===== src/rtl/fetch_sequencer.sv =====
// rtl/fetch_sequencer.sv - IF-stage fetch controller: PC ownership, variable-latency imem requests,
// freeze skid buffer and branch redirect/flush handling.
module fetch_sequencer #(
  parameter int                 ADDR_W   = 32,
  parameter logic [ADDR_W-1:0]  RESET_PC = '0
) (
  input  logic              clk,
  input  logic              rst,
  input  logic              hazard,
  input  logic              branch_taken,
  input  logic [ADDR_W-1:0] branch_addr,
  input  logic              mem_ack,
  input  logic [31:0]       mem_rdata,
  output logic              mem_req,
  output logic [ADDR_W-1:0] mem_addr,
  output logic [ADDR_W-1:0] pc,
  output logic [31:0]       instruction,
  output logic              if_valid,
  output logic              flush
);

  typedef enum logic [1:0] {
    S_INIT = 2'd0,
    S_REQ  = 2'd1,
    S_HOLD = 2'd2,
    S_DROP = 2'd3
  } state_t;

  localparam logic [ADDR_W-1:0] STEP = ADDR_W'(4);

  state_t            state_q, state_d;
  logic [ADDR_W-1:0] fetch_pc_q, fetch_pc_d;
  logic [ADDR_W-1:0] req_addr_q, req_addr_d;
  logic [31:0]       buf_instr_q, buf_instr_d;
  logic [ADDR_W-1:0] buf_pc_q, buf_pc_d;
  logic [ADDR_W-1:0] pc_q, pc_d;
  logic [31:0]       instr_q, instr_d;
  logic              if_valid_q, if_valid_d;

  logic              load;
  logic [31:0]       load_instr;
  logic [ADDR_W-1:0] load_pc;
  logic [ADDR_W-1:0] target;
  logic [ADDR_W-1:0] next_addr;

  always_comb begin
    state_d     = state_q;
    fetch_pc_d  = fetch_pc_q;
    req_addr_d  = req_addr_q;
    buf_instr_d = buf_instr_q;
    buf_pc_d    = buf_pc_q;
    pc_d        = pc_q;
    instr_d     = instr_q;
    if_valid_d  = if_valid_q;
    load        = 1'b0;
    load_instr  = '0;
    load_pc     = '0;
    target      = {branch_addr[ADDR_W-1:2], 2'b00};
    next_addr   = req_addr_q + STEP;

    case (state_q)
      S_INIT: begin
        req_addr_d = fetch_pc_q;
        state_d    = S_REQ;
      end
      S_REQ: begin
        if (branch_taken && mem_ack) begin
          fetch_pc_d = target;
          req_addr_d = target;
        end else if (branch_taken) begin
          // Request cannot be withdrawn; remember the target and drain it in S_DROP.
          fetch_pc_d = target;
          state_d    = S_DROP;
        end else if (mem_ack && !hazard) begin
          load       = 1'b1;
          load_instr = mem_rdata;
          load_pc    = next_addr;
          fetch_pc_d = next_addr;
          req_addr_d = next_addr;
        end else if (mem_ack) begin
          buf_instr_d = mem_rdata;
          buf_pc_d    = next_addr;
          state_d     = S_HOLD;
        end
      end
      S_HOLD: begin
        if (branch_taken) begin
          fetch_pc_d = target;
          req_addr_d = target;
          state_d    = S_REQ;
        end else if (!hazard) begin
          load       = 1'b1;
          load_instr = buf_instr_q;
          load_pc    = buf_pc_q;
          fetch_pc_d = buf_pc_q;
          req_addr_d = buf_pc_q;
          state_d    = S_REQ;
        end
      end
      S_DROP: begin
        if (branch_taken) fetch_pc_d = target;
        if (mem_ack) begin
          req_addr_d = branch_taken ? target : fetch_pc_q;
          state_d    = S_REQ;
        end
      end
      default: state_d = S_INIT;
    endcase

    // Branch beats freeze; an unfrozen cycle without a load presents a bubble.
    if (branch_taken) begin
      if_valid_d = 1'b0;
    end else if (!hazard) begin
      if (load) begin
        pc_d       = load_pc;
        instr_d    = load_instr;
        if_valid_d = 1'b1;
      end else begin
        if_valid_d = 1'b0;
      end
    end
  end

  always_ff @(posedge clk or negedge rst) begin
    if (!rst) begin
      state_q     <= S_INIT;
      fetch_pc_q  <= RESET_PC;
      req_addr_q  <= RESET_PC;
      buf_instr_q <= '0;
      buf_pc_q    <= '0;
      pc_q        <= '0;
      instr_q     <= '0;
      if_valid_q  <= 1'b0;
    end else begin
      state_q     <= state_d;
      fetch_pc_q  <= fetch_pc_d;
      req_addr_q  <= req_addr_d;
      buf_instr_q <= buf_instr_d;
      buf_pc_q    <= buf_pc_d;
      pc_q        <= pc_d;
      instr_q     <= instr_d;
      if_valid_q  <= if_valid_d;
    end
  end

  assign mem_req     = (state_q == S_REQ) || (state_q == S_DROP);
  assign mem_addr    = req_addr_q;
  assign pc          = pc_q;
  assign instruction = instr_q;
  assign if_valid    = if_valid_q;
  assign flush       = branch_taken & rst;

endmodule


===== config.mk =====
export PLATFORM = asap7
export DESIGN_NAME = fetch_sequencer
export DESIGN_NICKNAME = d
export VERILOG_FILES = /design/src/rtl/fetch_sequencer.sv
export SDC_FILE = /design/constraint.sdc
export NUM_CORES = 1
export LEC_CHECK = 0
export BUFFER_PORTS_ARGS = -buffer_cell BUFx4_ASAP7_75t_R
export CORE_ASPECT_RATIO = 1.1
export CORE_MARGIN = 1
export CORE_UTILIZATION = 59
export CORNER = BC
export DETAILED_ROUTE_END_ITERATION = 12
export PLACE_DENSITY = 0.87
export SLEW_MARGIN = 10
export SYNTH_ARGS = -nofsm -noshare
export SYNTH_HDL_FRONTEND = slang
export SYNTH_SLANG_ARGS = --single-unit
export TNS_END_PERCENT = 5

===== constraint.sdc =====
# times in ps, capacitances in fF
create_clock -name clk -period 285 [get_ports clk]
set_clock_uncertainty 10 [all_clocks]
set_input_delay 57 -clock clk [delete_from_list [all_inputs] [get_ports clk]]
set_output_delay 57 -clock clk [all_outputs]
set_load 1 [all_outputs]

==> results_dict.tcl, run 1 <==
set metrics [dict create \
    grt_max_degree 119 \
    cp-end-kind "output port" \
    p_total_uw 4470 \
    fill_cells 1393 \
    cp-start-kind "flop" \
    vias_per_cell 8.36 \
    syn-mean-instance-area_um2 0.141 \
    synth-seq-cells 195 \
    first_pass_iters 4 \
    cp.required_ps 218 \
    worstPathMaxFanout 36 \
    synthArstFlopShare_pct 100 \
    criticalPathCategory "reg2out" \
    multi_input_comb_area_um2 83.8 \
    cts_made_buffers 17 \
    syn_inst 1227 \
    regArea_um2 73.9 \
    hold_slack_ps 1.49 \
    yosysTopAreaCell "DFFASRHQNx1" \
    power.leakage_uw 0.100 \
    fin_crit_sh_pct 96.8 \
    rrSetupSlack_ps 20 \
    die-area_um2 366 \
    postRouteAntennaNets 0 \
    reg2reg_from "state_q[1]" \
    tightest_slew_ps 344 \
    synth_area_leaders "DFFASRHQNx1 (43%), AO21x1 (6.7%), AO221x1 (5.6%)" \
    max_slew_margin_pct -7.64 \
    fin_tns_setup_ps 0 \
    rr_worst_depth 6 \
    grt_pass1_wl_um 6900 \
    maxCapViolations 0 \
    drt_iter0_drc 528 \
    syn_to_final_growth_pct 20.5 \
    wire_per_inst_um 2.63 \
    min_path_cells 2 \
    dp_cells 1666 \
    layout.nets 1649 \
    p_per_area_nw_per_um2 21400 \
    crit_family "buffers and inverters" \
    place_congestion 0.604 \
    synth_top_area_share_pct 42.8 \
    period_needed_ps 276 \
    synth_compound_area_share_pct 29.9 \
    hold_path_startpoint "mem_rdata[3]" \
    synth_cell_types 45 \
    path_buf_inv 3 \
    hpwl_um 3170 \
    die_h_um 20.0 \
    clk_latency_ps 67 \
    hold_viol_final 0 \
    synth_xor_area_share_pct 1.40 \
    synthAdderAreaFrac_pct 0 \
    synth_comb_area_leader "compound AO/OA/AOI/OAI gates" \
    hp-class "in2reg" \
    ys.flop_type "DFFASRHQNx1" \
    cts_root_buf "BUFx4" \
    rows 66 \
    peakVddDrop_mv 10.2 \
    core_area_um2 290 \
    rsz0062_at_grt "false" \
    cp.arrival_ps 209 \
    drive_gt1_share_pct 30.1 \
    cts_max_path_buffers 2 \
    grt_pass1_vias 12600 \
    cp_slowest_stage_delay_ps 51 \
    syn_area_um2 173 \
    die_x_um 18.3 \
    cpMaxStageDelayCell "DFFASRHQNx1" \
    outcome "finished with violations" \
    whs_endpoint "instruction[3]" \
    pin_count 168 \
    violations "slew limit" \
    rr_endpoint "mem_addr[16]" \
    synth_warnings 1 \
    cts-resized-gates 0 \
    final_cell_mix "DFFASRHQNx1 (195), TIEHIx1 (195), BUFx4 (166)" \
    max_freq_mhz 3620 \
    fin_cells 1725 \
    slew_viol_final 75 \
    track_usage_pct 14.6 \
    num_antenna_cells 0 \
    drc 0 \
    tritoncts "done" \
    cp_cell_sequence "INVx2 -> BUFx6f -> BUFx4" \
    clock_sinks 195 \
    yosys.area_share.simple_pct 17.2 \
    numPortBuffers 165 \
    drt_wl_total_um 4540 \
    seq_area_frac_synth_pct 42.8 \
    setup_viol 0 \
    path_clk_slew_ps 18 \
    start_util_pct 59.7 \
    vias 14400 \
    grt_overflow 0 \
    h-tree-depth 4 \
]
[cell usage after synthesis, types with 2 or more instances]
master	count
OA22x2	9
OR4x1	14
AND5x1	2
AND3x1	97
OA21x2	40
XNOR2x2	13
AO222x2	12
AOI211x1	4
AO32x1	13
INVx1	163
AND2x4	2
OR2x2	15
AO21x1	133
BUFx3	6
OA31x2	13
AO221x1	66
AND2x2	49
OAI22x1	35
OR3x2	2
OR3x1	38
OR5x1	4
AOI22x1	17
AO22x1	5
AO31x2	3
NOR2x1	33
BUFx6f	3
AOI21x1	9
OA222x2	7
DFFASRHQNx1	195
BUFx2	88
OAI21x1	17
BUFx4f	5
NOR3x1	3
OA33x2	2
NAND2x1	66
AND4x1	2
OA211x2	34
[timing repair]
action,CTS,global route
endpoints found under the hold margin,20,23
setup buffers,0,1
hold buffers,3,23
setup endpoints to repair,0,1
[power by group]
group	switching (µW)	internal (µW)
logic	834	1020
clock network	463	427
registers	306	1420
[through the flow]
step | util [%] | cell area, µm² | setup WS, ps
detailed placement | 68.8 | 199 | 11.6
global route | 71.9 | 208 | 9.28
finish | 71.9 | 208 | 9.09
global placement | 68.8 | 199 | 15.8
floorplan | - | 181 | 32.7
CTS | 71.3 | 207 | 7.44
[final cells by class]
cell class | count | share of cell area [%]
clock inverters | 13 | 1.63
tie cells | 195 | 4.09
repair buffers | 242 | 11.4
inverters | 164 | 3.45
well taps | 132 | 1.85
clock buffers | 19 | 1.84
multi-input cells | 765 | 40.2
flip-flops and latches | 195 | 35.5
[state kept, by name, summed over array words and instances (netlist names)]
register	count
buf_instr_q	32
buf_pc_q	32
fetch_pc_q	32
instruction	32
mem_addr	32
pc	32
state_q	2
if_valid	1
[logic make-up (layout without fill, tap and decap cells)]
family,Yosys count,in the layout
flops,195,195
buf+inv,266,438
other cells,1,195
xor+xnor,15,15
compound gates,421,421
simple gates,329,329
[worst reg2reg max path, delay by kind of cell, from the launching register on]
kind	cells	stage delay, ps
flops	1	52
simple gates	2	89
compound gates	3	86
buf+inv	1	23
[how the worst max path moves through the flow]
| stage | start | slack, ps | endpoint | cells after the start |
|---|---|---|---|---|
| 3_5_place_dp | branch_taken | 12 | fetch_pc_q[26] | 8 |
| 4_1_cts | state_q[0] | 7 | mem_req | 3 |
| 3_3_place_gp | branch_taken | 16 | fetch_pc_q[26] | 8 |
| 2_1_floorplan | branch_taken | 33 | fetch_pc_q[15] | 9 |
| 5_1_grt | state_q[0] | 9 | mem_req | 3 |
| 6_report | state_q[0] | 9 | mem_req | 3 |
[layer usage]
layer  up-vias  wire length, µm  track usage (%)
M4         169              688             3.39
M6           0                0                0
M3        1573             2410             31.4
M5           2              145             3.63
M7           -                0                0
M2        7783             1300             32.7
M1        4894                -                -
(Power assumes the default switching activity.)
==> run 2, diff against run 1 <==
--- a/config.mk
+++ b/config.mk
@@ -6,12 +6,15 @@
 export NUM_CORES = 1
 export LEC_CHECK = 0
 export BUFFER_PORTS_ARGS = -buffer_cell BUFx4_ASAP7_75t_R
+export CELL_PAD_IN_SITES_DETAIL_PLACEMENT = 2
+export CELL_PAD_IN_SITES_GLOBAL_PLACEMENT = 2
 export CORE_ASPECT_RATIO = 1.1
 export CORE_MARGIN = 1
-export CORE_UTILIZATION = 59
+export CORE_UTILIZATION = 40
 export CORNER = BC
 export DETAILED_ROUTE_END_ITERATION = 12
-export PLACE_DENSITY = 0.87
+export PLACE_DENSITY = 0.88
+export SETUP_SLACK_MARGIN = 40.0
 export SLEW_MARGIN = 10
 export SYNTH_ARGS = -nofsm -noshare
 export SYNTH_HDL_FRONTEND = slang
==> run 2 against run 1 <==
- the flow now finishes without violations
- hold slack gained 4.2 ps
- non-clock buffer count unchanged
- first-iteration DRC count is 16% lower
- setup slack gained 27 ps
- critical path depth rose by 2
- largest cell class unchanged
- largest power group unchanged
- core utilization is 23 points lower
- fmax grew 11%
==> results_dict.tcl, run 2 (synthesis results as in run 1) <==
set metrics [dict create \
    num_antenna_cells 0 \
    rsz0062_at_grt "true" \
    cp-start-kind "flop" \
    die_x_um 21.8 \
    final_cell_mix "DFFASRHQNx1 (195), TIEHIx1 (195), BUFx4 (165)" \
    max_slew_margin_pct 13.3 \
    tightest_slew_ps 277 \
    m3_length_um 2920 \
    drive_gt1_share_pct 30.4 \
    max_freq_mhz 4010 \
    first_pass_iters 4 \
    placedInstanceArea_um2 201 \
    p_per_area_nw_per_um2 22500 \
    postRouteAntennaNets 0 \
    cts_root_buf "BUFx8" \
    p_comb_share_pct 40.4 \
    pin_count 168 \
    period_needed_ps 249 \
    start_util_pct 40.5 \
    place_congestion 0.586 \
    fin_util_pct 49.4 \
    die-area_um2 519 \
    switching_share_pct 34.7 \
    highest_layer "M7" \
    rows 80 \
    min_path_cells 2 \
    vias 14600 \
    pwr-share-clk_pct 23.3 \
    syn_to_final_growth_pct 21.9 \
    rr_worst_depth 5 \
    criticalPathCategory "reg2reg" \
    drt_wl_total_um 5500 \
    grt_pass1_vias 13500 \
    dr_wl_m4_um 570 \
    p_sw_uw 1650 \
    worstPathMaxFanout 7 \
    wl_m2_um 1880 \
    layout.nets 1650 \
    fin_tns_setup_ps 0 \
    wire_per_inst_um 3.14 \
    fin_area_um2 211 \
    cts_made_buffers 17 \
    fin_crit_sh_pct 87.5 \
    h-tree-depth 4 \
    cp.required_ps 321 \
    hpwl_um 3880 \
    cp.arrival_ps 285 \
    numPortBuffers 165 \
    maxCapViolations 0 \
    drt_iter0_drc 441 \
    path_clk_slew_ps 14 \
    die_h_um 23.8 \
    cp-end-kind "flop" \
    hold_viol_final 0 \
    grt_overflow 0 \
    setup_slack_ps 35.6 \
    cts_max_path_buffers 2 \
    outcome "completed" \
    pre_cts_ws_ps 6.11 \
    track_usage_pct 12.6 \
    tritoncts "done" \
    hp-class "in2reg" \
    vias_per_cell 8.30 \
    clk_latency_ps 62 \
    power.leakage_uw 0.105 \
    peakVddDrop_mv 7.43 \
    fill_cells 2695 \
    setup_viol 0 \
    drc 0 \
    clock_sinks 195 \
    grt_pass1_wl_um 8130 \
    p_int_uw 3100 \
    p_seq_share_pct 36.3 \
    core_area_um2 427 \
    grt_max_degree 112 \
    slew_viol_final 0 \
]
==> run 2: cell types whose count changed in the layout (fill, tap and decap cells not counted), moves of 3 or more <==
cell / change
CKINVDCx6p67: -4
BUFx8: +4
BUFx3: +20
INVx5: +4
BUFx16f: +17
BUFx6f: +3
BUFx10: -16
BUFx2: -24
CKINVDCx8: -4
==> run 2: per-layer routing <==
metal  GRT usage [%]  vias to the layer above
M7                 0                        -
M1                 -                     4897
M3              28.1                     1141
M5              2.67                        2
M4              2.46                      119
M6                 0                        2
M2              27.9                     8404
==> run 2: worst max-delay path, cell delays in order (launching register included) <==
cell	delay [ps]
DFFASRHQNx1	53
OR4x2	44
OR3x2	36
OR3x1	32
XNOR2x2	28
AO221x1	23
==> run 2: power groups by stage <==
stage,combinational [µW],clock (µW),sequential [µW]
floorplan,1300,0,1690
global route,2000,1140,1740
detailed placement,1870,0,1750
global placement,1840,0,1740
CTS,1920,1120,1730
finish,1920,1110,1730
==> run 2: cell type report <==
class	instances	area (µm²)	area share (%)
Tie cell	195	8.53	4.05
Timing Repair Buffer	242	24.7	11.7
Clock inverter	10	1.44	0.685
Tap cell	160	4.67	2.21
Multi-Input combinational cell	766	84.2	39.9
Clock buffer	22	6.14	2.91
Inverter	164	7.20	3.42
Sequential cell	195	73.9	35.1
==> run 2: metrics by stage <==
stage | hold WS [ps] | instances | total power (µW)
floorplan | 27.2 | 1421 | 2990
global placement | 28.4 | 1702 | 3580
detailed placement | 28.9 | 1702 | 3620
CTS | 1.83 | 1752 | 4760
global route | 2.14 | 1754 | 4890
finish | 5.72 | 1754 | 4750
==> run 2: final timing paths <==
check | from | end | slack [ps]
max in group asynchronous | rst | buf_instr_q[11] | 139
worst min register to register | fetch_pc_q[14] | fetch_pc_q[14] | 30
min in group asynchronous | rst | buf_pc_q[18] | 11
worst max register to register | mem_addr[9] | mem_addr[31] | 36
worst min-delay path | mem_rdata[0] | instruction[0] | 6
worst max-delay path | mem_addr[9] | mem_addr[31] | 36
==> run 2: timing repair <==
action	4_1_cts	5_1_grt
endpoints found under the setup margin	85	34
hold buffers	0	1
gates resized for setup	7	2
pin swaps	1	0
endpoints found under the hold margin	0	2
setup buffers	17	0
gates cloned	1	0
